<file path="config.mk">
export PLATFORM = ihp-sg13g2
export DESIGN_NAME = operand_latch_bank
export DESIGN_NICKNAME = d
export VERILOG_FILES = /design/src/rtl/operand_latch_bank.sv
export SDC_FILE = /design/constraint.sdc
export NUM_CORES = 1
export LEC_CHECK = 0
export ABC_AREA = 1
export BUFFER_PORTS_ARGS = -buffer_cell sg13g2_buf_2
export CORE_ASPECT_RATIO = 1.25
export CORE_MARGIN = 20
export CORE_UTILIZATION = 45
export CTS_CLUSTER_SIZE = 8
export DETAILED_ROUTE_END_ITERATION = 12
export GPL_TIMING_DRIVEN = 0
export PLACE_DENSITY = 0.77
export SETUP_SLACK_MARGIN = 0.5
export SLEW_MARGIN = 20
export SYNTH_ARGS = -nofsm -noshare
export SYNTH_HDL_FRONTEND = slang
export SYNTH_SLANG_ARGS = --single-unit
export TNS_END_PERCENT = 1
</file>
<file path="constraint.sdc">
create_clock -name clk -period 1.7 [get_ports clk]
set_input_delay 0.085 -clock clk [delete_from_list [all_inputs] [get_ports clk]]
set_output_delay 0.085 -clock clk [all_outputs]
set_load 0.05 [all_outputs]
</file>
<file path="src/rtl/operand_latch_bank.sv">
// operand_latch_bank: captures switch data into CHANNELS operand registers.
// Every save button is synchronised and debounced on-chip; a debounced press
// produces exactly one load. Direct mode uses one button per channel,
// sequential mode uses a single button and an auto-advancing pointer.
// Per-channel valid flags and a registered load strobe tell downstream logic
// when a complete operand set is ready.
module operand_latch_bank #(
    parameter int WIDTH     = 4,
    parameter int CHANNELS  = 2,
    parameter int DB_CYCLES = 4,
    localparam int PTR_W    = (CHANNELS > 1) ? $clog2(CHANNELS) : 1
) (
    input  logic                      clk,
    input  logic                      reset_n,
    input  logic [WIDTH-1:0]          data_input,
    input  logic [CHANNELS-1:0]       save_n,
    input  logic                      seq_save_n,
    input  logic                      seq_mode,
    input  logic                      clear,
    output logic [CHANNELS*WIDTH-1:0] q,
    output logic [CHANNELS-1:0]       valid,
    output logic                      all_valid,
    output logic                      load_strobe,
    output logic [PTR_W-1:0]          seq_ptr
);

    // Buttons 0..CHANNELS-1 are the direct-mode saves, button CHANNELS is the
    // sequential-mode save.
    localparam int NBTN  = CHANNELS + 1;
    localparam int CNT_W = $clog2(DB_CYCLES + 1);

    logic [NBTN-1:0]     raw_n;
    logic [NBTN-1:0]     sync_p0;
    logic [NBTN-1:0]     sync_p1;
    logic [NBTN-1:0]     db_lvl;
    logic [NBTN-1:0]     db_lvl_d;
    logic [CNT_W-1:0]    db_cnt [NBTN];
    logic [NBTN-1:0]     press_ev;
    logic [CHANNELS-1:0] load_mask;
    logic                ld_p1;
    logic                ptr_wrap;

    assign raw_n = {seq_save_n, save_n};

    // Press event: debounced level just fell from released (1) to pressed (0).
    assign press_ev = db_lvl_d & ~db_lvl;

    // Synchronise each button and accept a level change only after it has
    // been seen DB_CYCLES consecutive cycles; any match restarts the count.
    always_ff @(posedge clk) begin
        if (reset_n) begin
            sync_p0  <= '1;
            sync_p1  <= '1;
            db_lvl   <= '1;
            db_lvl_d <= '1;
            for (int b = 0; b < NBTN; b++) begin
                db_cnt[b] <= '0;
            end
        end else begin
            // Synchroniser stage boundary
            sync_p0  <= raw_n;
            sync_p1  <= sync_p0;
            db_lvl_d <= db_lvl;
            for (int b = 0; b < NBTN; b++) begin
                if (sync_p1[b] != db_lvl[b]) begin
                    if (db_cnt[b] == CNT_W'(DB_CYCLES - 1)) begin
                        db_lvl[b] <= sync_p1[b];
                        db_cnt[b] <= '0;
                    end else begin
                        db_cnt[b] <= db_cnt[b] + 1'b1;
                    end
                end else begin
                    db_cnt[b] <= '0;
                end
            end
        end
    end

    assign ptr_wrap = (seq_ptr == PTR_W'(CHANNELS - 1));

    // Decide which channels load this cycle; clear discards any press event.
    always_comb begin
        load_mask = '0;
        if (seq_mode) begin
            if (press_ev[CHANNELS]) begin
                for (int i = 0; i < CHANNELS; i++) begin
                    if (seq_ptr == PTR_W'(i)) begin
                        load_mask[i] = 1'b1;
                    end
                end
            end
        end else begin
            load_mask = press_ev[CHANNELS-1:0];
        end
        if (clear) begin
            load_mask = '0;
        end
    end

    // Operand registers, valid flags, sequential pointer and load strobe.
    always_ff @(posedge clk) begin
        if (reset_n) begin
            q           <= '0;
            valid       <= '0;
            seq_ptr     <= '0;
            ld_p1       <= 1'b0;
            load_strobe <= 1'b0;
        end else begin
            // Load stage boundary: the strobe follows one edge after the load,
            // judged against the valid flags that load produced.
            ld_p1       <= |load_mask;
            load_strobe <= ld_p1 & (&valid);
            for (int i = 0; i < CHANNELS; i++) begin
                if (load_mask[i]) begin
                    q[i*WIDTH +: WIDTH] <= data_input;
                end
            end
            if (clear) begin
                valid   <= '0;
                seq_ptr <= '0;
            end else begin
                valid <= valid | load_mask;
                if (!seq_mode) begin
                    seq_ptr <= '0;
                end else if (press_ev[CHANNELS]) begin
                    seq_ptr <= ptr_wrap ? '0 : seq_ptr + 1'b1;
                end
            end
        end
    end

    assign all_valid = &valid;

endmodule

</file>
Yosys cells after proc, flatten, opt, wreduce, memory -nomap -nowiden. Memories as Yosys holds them, arrays and structs flattened. Index checks and enable logic that the tools add are counted.

Bits in registers: 25. Output and inout bits: 13. Logic and storage cells: 94. Memories: 1. RAM bits: 9. Input port bits: 11.

$add $sub $neg: 4. Equal/unequal tests: 6. Bitwise logic cells: 14. Reductions and logical operators: 7. Muxes and demuxes: 50.

Memory list: db_cnt (depth 3, bits a word 3, rd ports 3, clocked after memory_dff 0, wr ports 3, line 37) `logic [CNT_W-1:0] db_cnt [NBTN];`.

Operators by type and width (number): 1-bit 2-to-1 mux (38); 3-bit 2-to-1 mux (9); 3-bit by 1-bit adder with 3-bit output, second input constant (3); 3-bit by 2-bit equality test with 1-bit output, second input constant (3); 1-bit OR (9); 2-bit AND reduction (4); 2-bit 2-to-1 mux (3); 2-bit OR reduction (2); 3-bit bitwise AND (1); 1-bit inequality test (3); 3-bit NOT (1); 3-bit OR reduction (1); 2-bit OR (1); 1-bit adder, second input constant (1); 1-bit bitwise AND (1); 1-bit NOT (1).

Longest topological paths before layout. Gate-level depths: netlist of the first run.

Depth in word-level cells: 8. Gate-level depth with buffers: 7. Depth with buffers taken out: 7.

Worst setup path after synthesis of the first run. OpenSTA, ideal clock, no wires.

Kind: register to register. From: register valid[1]. To: register load_strobe. Stages on the path, launching flop included: 4. Data required time: 1.580 ns. Buffers on the path: 0. Arrival: 0.743 ns. Clock period less this slack: 0.862 ns. Slack: 0.838 ns. Setup time: 0.120 ns. Cell sequence: dfrbpq_1 > nand2_1 > inv_1 > and3_1.

Word-level cells in the longest chain between the ends: 2.

RTL lines: from (decl) (line 21) `output logic [CHANNELS-1:0] valid,`; from (signal assigned) (line 122) `valid <= valid | load_mask;`; 2-bit AND reduction; named net all_valid (line 22) `output logic all_valid,`; 1-bit bitwise AND (line 112) `load_strobe <= ld_p1 & (&valid);`; to (signal assigned) (line 112); to (decl) (line 23) `output logic load_strobe,`.

The timed path passes the listed nets, and every way through them passes these cells. A chain may end at the register's enable or synchronous reset.

Final worst setup path of the first run.
From: register db_lvl[0]. To: register q[3].

Word-level cells in the longest chain between the ends: 4.

RTL lines: from (decl) (line 35) `logic [NBTN-1:0] db_lvl;`; from (signal, indexed assignment) (line 67) `db_lvl[b] <= sync_p1[b];`; 3-bit NOT (line 46) `assign press_ev = db_lvl_d & ~db_lvl;`; 3-bit bitwise AND (line 46); 2-bit 2-to-1 mux (line 84) `if (seq_mode) begin`; 2-bit 2-to-1 mux (line 95) `if (clear) begin`; to (signal, indexed assignment) (line 115) `q[i*WIDTH +: WIDTH] <= data_input;`; to (decl) (line 20) `output logic [CHANNELS*WIDTH-1:0] q,`.

Every way passes these cells.

==> results.txt, run 1 <==
The worst setup path is captured at a flip-flop. The portion of the clock cycle consumed by the worst path in the final layout works out to 48.9%. The overall global routing resource usage is 4.19%, and the highest fanout seen on the critical path is 6. The count of different cell masters after synthesis was 19.

The logs give 19.5 ps for the hold slack and 0 for the number of max-cap violations. Measured along the y axis, the die boundary spans 125 um. Relative to the synthesized area, the layout overhead comes to 23.9%. CTS placed an instance of sg13g2_buf_4 at the clock tree root.

Setup repair after global routing left no endpoint under its margin. The synthesized design contains 34 register bits. The number of global-route vias before repair is 1052. The worst-case IR drop observed on VDD is 3720 uV. Power spread over the standard cell area amounts to 478 nW/um^2. The routed wirelength normalized by instance count was 16.5 um. TritonCTS built the clock tree. Summed over all cells, the static leakage comes to 148 nW. The critical path's slowest cell was sg13g2_dfrbpq_1.

The worst register-to-register path ends at q[3]$_SDFFE_PP0P_. Initial antenna violation count: 0. The tools report the initial detailed-routing violation count as 38. The run gives 220 ps as the clock latency at the later pin of the worst-skew pair. The run gives 149 as the synthesized instance count. sg13g2_dfrbpq_1 takes more of the synthesized area than any other cell. From left edge to right edge, the die measures 108 um. The clock transition at the register clock pins on the worst setup and hold paths after CTS came out at 40 ps. By area the synthesized netlist is led by sg13g2_dfrbpq_1 64%, sg13g2_nand3_1 5.5%, sg13g2_nor2_1 4.7%.

The tools report the startpoint type of the worst setup path as a flip-flop. The worst slew slack as a fraction of its limit is 92.7%. Counting the buffers created by CTS gives 9. The logs give 0 for the final count of negative-setup-slack endpoints and 870 ps for the worst reg-to-reg setup slack.

The first global-routing pass estimated 6030 um of wire. In this run, post-CTS hold repair placed 0 buffers. In the routed design, unresolved DRC markers number 0. The run gives 0 as the number of well taps.

Among the stages of the critical path, the cell type that occurs most often is sg13g2_nand2_2. Worst hold-check path type: input port to flip-flop. The logs give 0 for the number of nets with antenna violations after detailed routing and 869 ps for the final critical-path setup slack. The floorplan step defined a die boundary enclosing 13600 um^2. For the area of the placeable core, the log shows 5370 um^2. The run gives 0 as the buffers inserted during post-CTS setup optimization.

In the final routing, the length of wire on Metal2 measures 2010 um. The class of the most critical setup path is flip-flop to flip-flop. The final critical path time including I/O delays and setup works out to 831 ps. Among all flip-flop cells after synthesis, the most frequent one is sg13g2_dfrbpq_1.

Hold violation count in the final report: 0. The logs give 222 for the number of cells in the finished layout apart from fillers and 0 for the total grt overflow. The area share of the leading cell type in the synthesized netlist was 63.7%; the total number of clock tree sinks was 34. The run finished with clean final reports. The first TritonRoute pass finished after 4 iterations. The routed wire length came out at 3660 um. The run gives 207 as the placed cell count. Once placement finished, the instance area stood at 3080 um^2. For the final count of pins violating max slew, the log shows 0. The tools report the start of the worst register-to-register path as db_lvl[0]$_SDFFE_PP1P_.

STA puts the critical path data required time at 1790 ps. The ratio of routed vias to standard cells is 4.50. The finished cells cover 3240 um^2. The Yosys warning count was 1.

The repair_antennas step left the layout with diodes totalling 0. In this run the tool buffered the top-level ports with 23 buffer cells. Once the floorplan was initialized, standard cells occupied 48.7% of the core. The maximum clock skew at final layout was 3.91 ps. The slew at the pin closest to its max-slew limit came out at 183 ps. Traced cell by cell, the critical path runs through inv_4 -> nand2_2 -> a21oi_2 -> nand2_2 -> nand2b_1 -> nor2b_1.

The tools report the capture point of the critical path as q[3]$_SDFFE_PP0P_. For the number of nets in the final layout, the log shows 229. The maximum number of buffers from clock root to sink is 2. The routability congestion estimate from global placement is 0.503, and the highest clock rate is 1200 MHz. The mean post-synth cell area is 17.6 um^2. By count the netlist is led by 34 x sg13g2_dfrbpq_1, 19 x sg13g2_inv_1, 17 x sg13g2_nor2_1. The setup slack after placement is 869 ps, and the largest net degree at the start of global routing is 9. For the worst flop-to-flop path, the logic depth is 6.

The max-fanout violation count is 0, and the placed wire-length estimate is 2850 um. The top-level port count was 24. The ratio of cells with drive above 1 in the final layout was 19.8%; the arrival time of the worst setup path was 920 ps. On the worst path, the slowest cell contributes a delay of 220 ps.

The routed design uses 39 um of Metal4 wire. Summed over all failing endpoints, the final setup total negative slack is 0 ps. The top routing layer in use was Metal4. Tracing the worst setup path back leads to its startpoint at db_lvl[0]$_SDFFE_PP1P_. The share of the Yosys chip area taken by registers is 63.7%.

sg13g2_dfrbpq_1 is the most common cell in the netlist. In this run the core area contains 21 standard-cell rows. The H-tree depth reported by CTS was 3. The combined area of all synthesized cells is 2620 um^2.

Summed over all nets, wire length on Metal3 after detailed routing comes to 1610 um. The routed layout has 1000 vias. The number of cells upsized or downsized after cts came out at 0.
==> flip-flops by register name, indices dropped and copies added, names as in the netlist <==
register,cells
db_cnt,9
q,8
db_lvl,3
db_lvl_d,3
sync_p0,3
sync_p1,3
valid,2
ld_p1,1
load_strobe,1
seq_ptr,1
==> per-layer routing <==
layer | up-vias | GRT usage, %
Metal4 | 0 | 0
Metal5 | - | 0
Metal2 | 392 | 11.2
Metal3 | 5 | 6.28
Metal1 | 603 | -
==> worst min path at each step <==
stage	startpoint	to	depth (start not counted)
final	save_n[1]	sync_p0[1]$_SDFF_PP1_	2
after global routing	seq_save_n	sync_p0[2]$_SDFF_PP1_	2
after CTS	save_n[1]	sync_p0[1]$_SDFF_PP1_	2
after detailed placement	seq_save_n	sync_p0[2]$_SDFF_PP1_	2
after global placement	save_n[1]	sync_p0[1]$_SDFF_PP1_	2
after floorplan	reset_n	ld_p1$_SDFF_PP0_	1
==> cells in the final DEF (no fill, tap or decap), drive strengths merged <==
cell type	n
xnor2	3
dfrbpq	34
and3	1
nor3	7
a21oi	6
nor2	17
nand2b	11
inv	29
nor2b	4
o21ai	3
nand2	21
buf	36
nand3	16
tiehi	34
==> layout make-up <==
class                      instances  area, um^2
fill                             289        2130
sequential                        34        1670
multi-input combinational         89         787
tie                               34         247
timing repair buffer              25         223
inverter                          23         140
clock buffer                       9         131
clock inverter                     6        32.7
buffer                             2        16.3
==> cells by family after synthesis <==
family | count (synthesis) | share of synthesized area [%]
and+or+nand+nor | 77 | 24.9
DFF | 34 | 63.7
buffers and inverters | 25 | 5.96
AOI/OAI and AO/OA | 9 | 3.54
xor gates and xnor gates | 3 | 1.66
other | 1 | 0.277
==> worst max-delay path, delay by kind of cell (launching register included) <==
family / cells / cell delay [ps]
simple gates: 4 / 330
flops: 1 / 220
compound gates: 1 / 110
buf+inv: 1 / 40
==> where the power goes <==
part / internal (mW) / switching (mW)
clock network: 0.204 / 0.186
registers: 1.07 / 0.00526
logic: 0.0293 / 0.0540
==> per-stage QoR <==
step | total power [mW] | util, %
CTS | 1.57 | 60.4
global route | 1.61 | 60.4
detailed placement | 1.17 | 57.3
finish | 1.55 | 60.4
global placement | 1.17 | 57.0
floorplan | 1.14 | -
No activity file was read; power rests on OpenSTA's default activity.
==> run 2, diff against run 1 <==
ABC_AREA = 0   (was 1)
clock period = 0.8 ns   (was 1.7 ns; I/O delays follow)
==> results.txt, run 2 <==
The run finished, with violations left. The checks that failed: hold timing, setup timing. Combined area of all synthesized cells: 2570 um^2 (was 2620 um^2). Reported net switching power: 0.528 mW (was 0.245 mW). The number of nets in the final layout was 204 (was 229); the H-tree depth reported by CTS was 3 (unchanged). Endpoint class of the critical path: a flip-flop (unchanged). The power per cell area is 937 nW/um^2 (was 478 nW/um^2), and the synthesized instance count is 120 (was 149).

The DRC violation count after routing came out at 0 (unchanged). Portion of the clock cycle consumed by the worst path in the final layout: 113% (was 48.9%). Proportion of total power due to net switching: 15.8% (about the same). The number of CTS-inserted buffers was 9 (unchanged); the initial antenna violation count was 0 (unchanged).

The largest net degree at the start of global routing is 9 (unchanged), and the total grt overflow is 0 (unchanged). The tools report the relative contribution of combinational cells to total power as 5.9% (was 5.4%). The arrival time of the worst setup path came out at 1010 ps (was 920 ps).

Commonest cells in the netlist: 34 x sg13g2_dfrbpq_1, 13 x sg13g2_or2_1, 12 x sg13g2_nor2b_1 (was 34 x sg13g2_dfrbpq_1, 19 x sg13g2_inv_1, 17 x sg13g2_nor2_1). The tools report the internal cell power as 2.82 mW (was 1.30 mW). The mean post-synth cell area was 21.4 um^2 (was 17.6 um^2); the final count of negative-setup-slack endpoints was 10 (was 0). The tools report the share of synthesized area occupied by flip-flops and latches as 64.8% (was 63.7%). Worst hold-check path type: input port to flip-flop (unchanged). The share of total power in the clock network was 25.7% (was 25.2%). The number of inserted filler cells in the final layout came out at 245 (was 289). The clock latency at the later pin of the worst-skew pair was 220 ps (about the same); the final critical path time including I/O delays and setup was 908 ps (was 831 ps). The number of well taps came out at 0 (unchanged). Registers with the highest flip-flop counts: db_cnt (9), q (8) (unchanged). The routed wirelength normalized by instance count is 21.9 um (was 16.5 um). The tools report the max-fanout violation count as 0 (unchanged). The highest clock rate is 1100 MHz (was 1200 MHz). The number of flip-flops under the largest register name came out at 9 (unchanged). The maximum number of buffers from clock root to sink is 2 (unchanged).

The run gives 13400 um^2 (was 13600 um^2) as the die area. The tools report the startpoint type of the worst setup path as a flip-flop (unchanged). The number of inserted diodes is 0 (unchanged), and the vertical extent of the die is 124 um (was 125 um). TritonCTS built the clock tree. The area share of the leading cell type in the synthesized netlist came out at 64.8% (was 63.7%). The detailed-route via count is 955 (was 1000), and the final critical-path setup slack is -108 ps (was 869 ps). Setup repair after global routing could not meet its margin everywhere. The cell taking the most area after synthesis is sg13g2_dfrbpq_1 (unchanged). The clock transition at the register clock pins on the worst setup and hold paths after CTS came out at 40 ps (about the same).

The die boundary width was 108 um (about the same). For the share of the core filled with cells, the log shows 66.9% (was 60.4%). Class of the most critical setup path: flip-flop to flip-flop (unchanged).

The ratio of routed vias to standard cells is 4.82 (was 4.50). For the routed wire length, the log shows 4340 um (was 3660 um). The placed wire-length estimate was 3110 um (was 2850 um).

The total number of clock tree sinks came out at 34 (unchanged). The area growth from synthesis to layout is 39.0% (was 23.9%), and the ratio of cells with drive above 1 in the final layout is 35.9% (was 19.8%). The count of state elements after synthesis was 34 (unchanged). The routability congestion estimate from global placement came out at 0.502 (was 0.503). The leading cell type by number of instances after synthesis was sg13g2_dfrbpq_1 (unchanged). The leakage power of the design is 137 nW (was 148 nW), and the wire length of the first global-routing pass is 6720 um (was 6030 um). The tools report the Yosys warning count as 1 (unchanged).

The primary flip-flop cell chosen by synthesis mapping was sg13g2_dfrbpq_1 (unchanged). The logs give 0 (unchanged) for the final count of pins violating max slew and 21 (unchanged) for the number of rows created at floorplan. The number of global-route vias before repair came out at 1007 (was 1052). The number of buffer cells added on primary ports was 22 (was 23). The number of max-cap violations is 0 (unchanged), and the flip-flop and latch area is 1690 um^2 (was 1670 um^2). The placed cell count is 179 (was 207), and the overall global routing resource usage is 4.94% (was 4.19%). The logs give 905 um^2 (was 787 um^2) for the area of combinational cells with multiple inputs and -12.7 ps (was 19.5 ps) for the hold slack. The worst slew slack as a fraction of its limit is 92.0% (was 92.7%), and the number of search-and-repair iterations in the first detailed-routing pass is 4 (unchanged). For the initial cell density of the core, the log shows 48.2% (was 48.7%).

The highest fanout seen on the critical path was 4 (was 6); the area of the placeable core was 5330 um^2 (was 5370 um^2). The placed cell area was 3040 um^2 (was 3080 um^2). The root cell of the clock tree was sg13g2_buf_4 (unchanged).

The tools report the number of cells in the finished layout apart from fillers as 198 (was 222). The maximum clock skew at final layout came out at 5.18 ps (was 3.91 ps). Most flop-heavy register: db_cnt (unchanged). For the final design area excluding fillers, the log shows 3570 um^2 (was 3240 um^2). The worst endpoint required time was 900 ps (was 1790 ps); the largest vdd supply drop was 5150 uV (was 3720 uV). Top cells by area in the synthesized netlist: sg13g2_dfrbpq_1 65%, sg13g2_mux2_1 7.8%, sg13g2_or2_1 4.6% (was sg13g2_dfrbpq_1 64%, sg13g2_nand3_1 5.5%, sg13g2_nor2_1 4.7%). The tools report the initial detailed-routing violation count as 38 (unchanged). The library cell used most frequently in the layout, excluding fill and tap cells, is sg13g2_tiehi. The number of nets with antenna violations after detailed routing was 0 (unchanged). The count of different cell masters after synthesis was 19 (unchanged); the top-level port count was 24 (unchanged). The hold violation count in the final report came out at 3 (was 0). Leading cell types in the layout, fill and taps excluded: 34 x sg13g2_tiehi, 18 x sg13g2_dfrbpq_1, 16 x sg13g2_dfrbpq_2 (was 34 x sg13g2_dfrbpq_1, 34 x sg13g2_tiehi, 25 x sg13g2_inv_1). The sequential fraction of design power is 68.5% (was 69.4%), and the slew at the pin closest to its max-slew limit is 201 ps (was 183 ps).
[run 2: per-stage QoR]
stage	setup slack, ps	total power [mW]	TNS, ps
4_1_cts	-84.3	3.37	-542
3_3_place_gp	-64.2	2.45	-353
5_1_grt	-164	3.47	-1150
2_1_floorplan	17.7	2.41	0
3_5_place_dp	-96.3	2.46	-655
6_report	-108	3.35	-607
[run 2: final timing paths]
path / endpoint / startpoint / cells past startpoint / slack, ps
max: q[1]$_SDFFE_PP0P_ / db_lvl[0]$_SDFFE_PP1P_ / 4 / -110
min: sync_p0[2]$_SDFF_PP1_ / seq_save_n / 2 / -10
max reg2reg: q[1]$_SDFFE_PP0P_ / db_lvl[0]$_SDFFE_PP1P_ / 4 / -110
min reg2reg: db_cnt[1][0]$_SDFF_PP0_ / db_cnt[1][0]$_SDFF_PP0_ / 1 / 280
[run 2: power groups by stage]
stage	combinational, mW	clock (mW)	sequential [mW]
2_1_floorplan	0.0795	0	2.33
3_3_place_gp	0.145	0	2.30
3_5_place_dp	0.154	0	2.30
4_1_cts	0.187	0.892	2.29
5_1_grt	0.212	0.965	2.29
6_report	0.197	0.858	2.29
[run 2: cell families (layout without fill, tap and decap cells)]
family / after synthesis / count (layout) / share of synthesized area (%)
other cells: 1 / 34 / 0.282
xor+xnor: 7 / 7 / 3.95
flops: 34 / 34 / 64.8
compound gates: 8 / 8 / 3.32
simple gates: 51 / 51 / 17.7
mux: 11 / 11 / 7.77
buf+inv: 8 / 53 / 2.12
[run 2: layer usage]
layer	global-route usage, %	wire length (um)	up-vias
Metal1	-	-	537
Metal2	13.3	2680	404
Metal3	6.77	1550	14
Metal4	0.422	107	0
Metal5	0	0	-
[run 2: area by class of cell]
| class | count | area share, % |
|---|---|---|
| Buffer | 4 | 1.32 |
| Inverter | 4 | 0.915 |
| Multi-Input combinational cell | 77 | 25.4 |
| Clock buffer | 10 | 3.86 |
| Sequential cell | 34 | 47.5 |
| Clock inverter | 6 | 0.915 |
| Timing Repair Buffer | 29 | 13.3 |
| Tie cell | 34 | 6.91 |
[run 2: timing repair]
item | 4_1_cts | 5_1_grt
cloned | 0 | 0
hold endpoints to repair | 3 | 3
setup endpoints to repair | 47 | 47
pin swaps | 23 | 22
gates resized for setup | 62 | 5
setup buffers | 2 | 1
[run 2: worst max-delay path, cell delays in order (launching register included)]
cell and delay [ps]:
sg13g2_dfrbpq_2 190, sg13g2_nand2b_1 100, sg13g2_a21o_1 150, sg13g2_a21oi_2 160, sg13g2_mux2_1 200
==> run 3, diff against run 2 <==
clock period = 0.9 ns   (was 0.8 ns; I/O delays follow)
==> results.txt, run 3 (synthesized netlist as in run 2, its figures left out) <==
The run finished, with violations left. Violated checks: hold timing (was hold timing, setup timing). For the DRC violation count after routing, the log shows 0 (unchanged).

The tools report the setup slack after placement as 3.66 ps (was -96.3 ps). The final count of pins violating max slew was 0 (unchanged); the share of the core filled with cells was 66.5% (was 66.9%). Die boundary width: 108 um (unchanged). The vertical extent of the die came out at 124 um (unchanged). Number of cells in the finished layout apart from fillers: 198 (unchanged).

The tools report the internal cell power as 2.50 mW (was 2.82 mW). Cell-by-cell trace of the critical path: nand2b_1 -> a21o_1 -> a21oi_2 -> mux2_1 (unchanged). The area of the placeable core was 5330 um^2 (unchanged).

The initial detailed-routing violation count was 32 (was 38). The worst hold-check path type was input port to flip-flop (unchanged). The sum of Metal3 wire segment lengths after detailed routing came out at 1530 um (was 1550 um). The total number of clock tree sinks came out at 34 (unchanged).

The tools report the root cell of the clock tree as sg13g2_buf_4 (unchanged). The logs give 0.474 mW (was 0.528 mW) for the reported net switching power and 0 (unchanged) for the number of inserted diodes. Number of search-and-repair iterations in the first detailed-routing pass: 4 (unchanged).

The tools report the number of well taps as 0 (unchanged). The total power was 2.98 mW (was 3.35 mW); the placed wire-length estimate was 3110 um (unchanged). The number of CTS-inserted buffers is 9 (unchanged), and the slew at the pin closest to its max-slew limit is 203 ps (was 201 ps). The number of rows created at floorplan came out at 21 (unchanged).

The overall global routing resource usage is 4.68% (was 4.94%), and the longest individual stage delay on the worst path is 200 ps (about the same). The ratio of routed vias to standard cells was 4.86 (was 4.82). Setup repair after global routing could not meet its margin everywhere. The clock transition at the register clock pins on the worst setup and hold paths after CTS works out to 40 ps (about the same). The run gives 0.502 (unchanged) as the routability congestion estimate from global placement. The class of the most critical setup path is flip-flop to flip-flop (unchanged). The buffers plus inverters on the worst setup path is 0 (unchanged). Proportion of total power due to net switching: 15.9% (was 15.8%).

The logs give 2890 um (was 2680 um) for the routed length on Metal2 and 136 nW (was 137 nW) for the leakage power of the design. For the arrival time of the worst setup path, the log shows 990 ps (was 1010 ps). The worst slew slack as a fraction of its limit is 91.9% (was 92.0%), and the routed wire length is 4460 um (was 4340 um). The logs give 5.8% (was 5.9%) for the relative contribution of combinational cells to total power and 45 um (was 107 um) for the Metal4 layer wire length in the routed design. The portion of the clock cycle consumed by the worst path in the final layout works out to 98.8% (was 113%).

Critical path's slowest cell: sg13g2_mux2_1 (unchanged). TritonCTS built the clock tree. The tools report the share of total power in the clock network as 25.8% (was 25.7%).

The initial antenna violation count was 0 (unchanged). The tools report the number of max-cap violations as 0 (unchanged). The H-tree depth reported by CTS was 3 (unchanged); the top-level port count was 24 (unchanged). Registers with the highest flip-flop counts: db_cnt (9), q (8) (unchanged). The tools report the number of global-route vias before repair as 1011 (was 1007). The logs give 258 (was 245) for the number of inserted filler cells in the final layout and 68.4% (was 68.5%) for the sequential fraction of design power. The tools report the total grt overflow as 0 (unchanged). The number of flip-flops under the largest register name was 9 (unchanged). The endpoint class of the critical path was a flip-flop (unchanged). The max-fanout violation count is 0 (unchanged), and the maximum clock skew at final layout is 6.45 ps (was 5.18 ps). The number of nets with antenna violations after detailed routing is 0 (unchanged).

The area growth from synthesis to layout was 38.1% (was 39.0%). The hold violation count in the final report is 3 (unchanged). The initial cell density of the core was 48.2% (unchanged). The hold slack was -10.2 ps (was -12.7 ps).

The total negative setup slack was 0 ps (was -607 ps). For the final critical-path setup slack, the log shows 11.1 ps (was -108 ps). The routed wirelength normalized by instance count is 22.5 um (was 21.9 um). The logs give 204 (unchanged) for the number of nets in the final layout and 1130 MHz (was 1100 MHz) for the highest clock rate.

The largest net degree at the start of global routing is 9 (unchanged). The final critical path time including I/O delays and setup was 889 ps (was 908 ps); the maximum number of buffers from clock root to sink was 2 (unchanged). Leading cell types in the layout, fill and taps excluded: 34 x sg13g2_tiehi, 19 x sg13g2_dfrbpq_1, 15 x sg13g2_dfrbpq_2 (was 34 x sg13g2_tiehi, 18 x sg13g2_dfrbpq_1, 16 x sg13g2_dfrbpq_2).

The gate family responsible for the most delay along the worst path was compound AO/OA/AOI/OAI gates (unchanged). The final count of negative-setup-slack endpoints is 0 (was 10), and the detailed-route via count is 962 (was 955). The tools report the startpoint type of the worst setup path as a flip-flop (unchanged). The number of buffer cells added on primary ports came out at 22 (unchanged). Power per cell area: 838 nW/um^2 (was 937 nW/um^2).

The ratio of cells with drive above 1 in the final layout is 35.4% (was 35.9%), and the largest vdd supply drop is 4300 uV (was 5150 uV). The most frequent standard cell in the layout excluding fill and tap cells is sg13g2_tiehi (unchanged). The most flop-heavy register is db_cnt (unchanged). The placed cell count was 179 (unchanged).

The wire length of the first global-routing pass was 6440 um (was 6720 um); the highest fanout seen on the critical path was 4 (unchanged). The clock latency at the later pin of the worst-skew pair was 220 ps (about the same); the die area was 13400 um^2 (unchanged). The worst endpoint required time was 1000 ps (was 900 ps).
-- run 3: path summary, 6_finish.rpt --
kind | start | to | slack, ps | cells after the start
setup / recovery | db_lvl[0]$_SDFFE_PP1P_ | q[1]$_SDFFE_PP0P_ | 10 | 4
hold / removal | seq_save_n | sync_p0[2]$_SDFF_PP1_ | -10 | 2
setup reg to reg | db_lvl[0]$_SDFFE_PP1P_ | q[1]$_SDFFE_PP0P_ | 10 | 4
hold reg to reg | db_cnt[1][0]$_SDFF_PP0_ | db_cnt[1][0]$_SDFF_PP0_ | 270 | 1
-- run 3: cell type report --
| type | count | area, um^2 | share of cell area, % |
|---|---|---|---|
| Tie cell | 34 | 247 | 6.95 |
| Clock buffer | 10 | 138 | 3.89 |
| Clock inverter | 6 | 32.7 | 0.920 |
| Buffer | 4 | 32.7 | 0.920 |
| Timing Repair Buffer | 29 | 472 | 13.3 |
| Inverter | 4 | 29.0 | 0.818 |
| Multi-Input combinational cell | 77 | 905 | 25.5 |
| Sequential cell | 34 | 1690 | 47.7 |
-- run 3: routing by layer --
| metal | global-route usage, % | vias up | part of all wire [%] |
|---|---|---|---|
| Metal5 | 0 | - | 0 |
| Metal4 | 0 | 0 | 1.0 |
| Metal3 | 6.55 | 10 | 34 |
| Metal2 | 12.8 | 414 | 65 |
| Metal1 | - | 538 | - |
-- run 3: repair_timing --
item,4_1_cts,5_1_grt
endpoints found under the hold margin,3,3
pin swaps,1,18
gates resized for setup,2,62
setup buffers,2,1
endpoints found under the setup margin,47,47
cloned,0,0
-- run 3: through the flow --
step                      cell area, um^2  hold slack (ps)
final                                3550            -10.2
after global routing                 3550            -33.3
after CTS                            3230            -20.9
after detailed placement             3040              212
after global placement               3010              209
after floorplan                      2810              150
-- run 3: power by group through the flow --
stage | combinational [mW] | sequential [mW] | clock, mW
after floorplan | 0.0707 | 2.07 | 0
after global placement | 0.129 | 2.05 | 0
after detailed placement | 0.137 | 2.05 | 0
after CTS | 0.137 | 2.02 | 0.793
after global routing | 0.186 | 2.03 | 0.860
final | 0.173 | 2.04 | 0.767
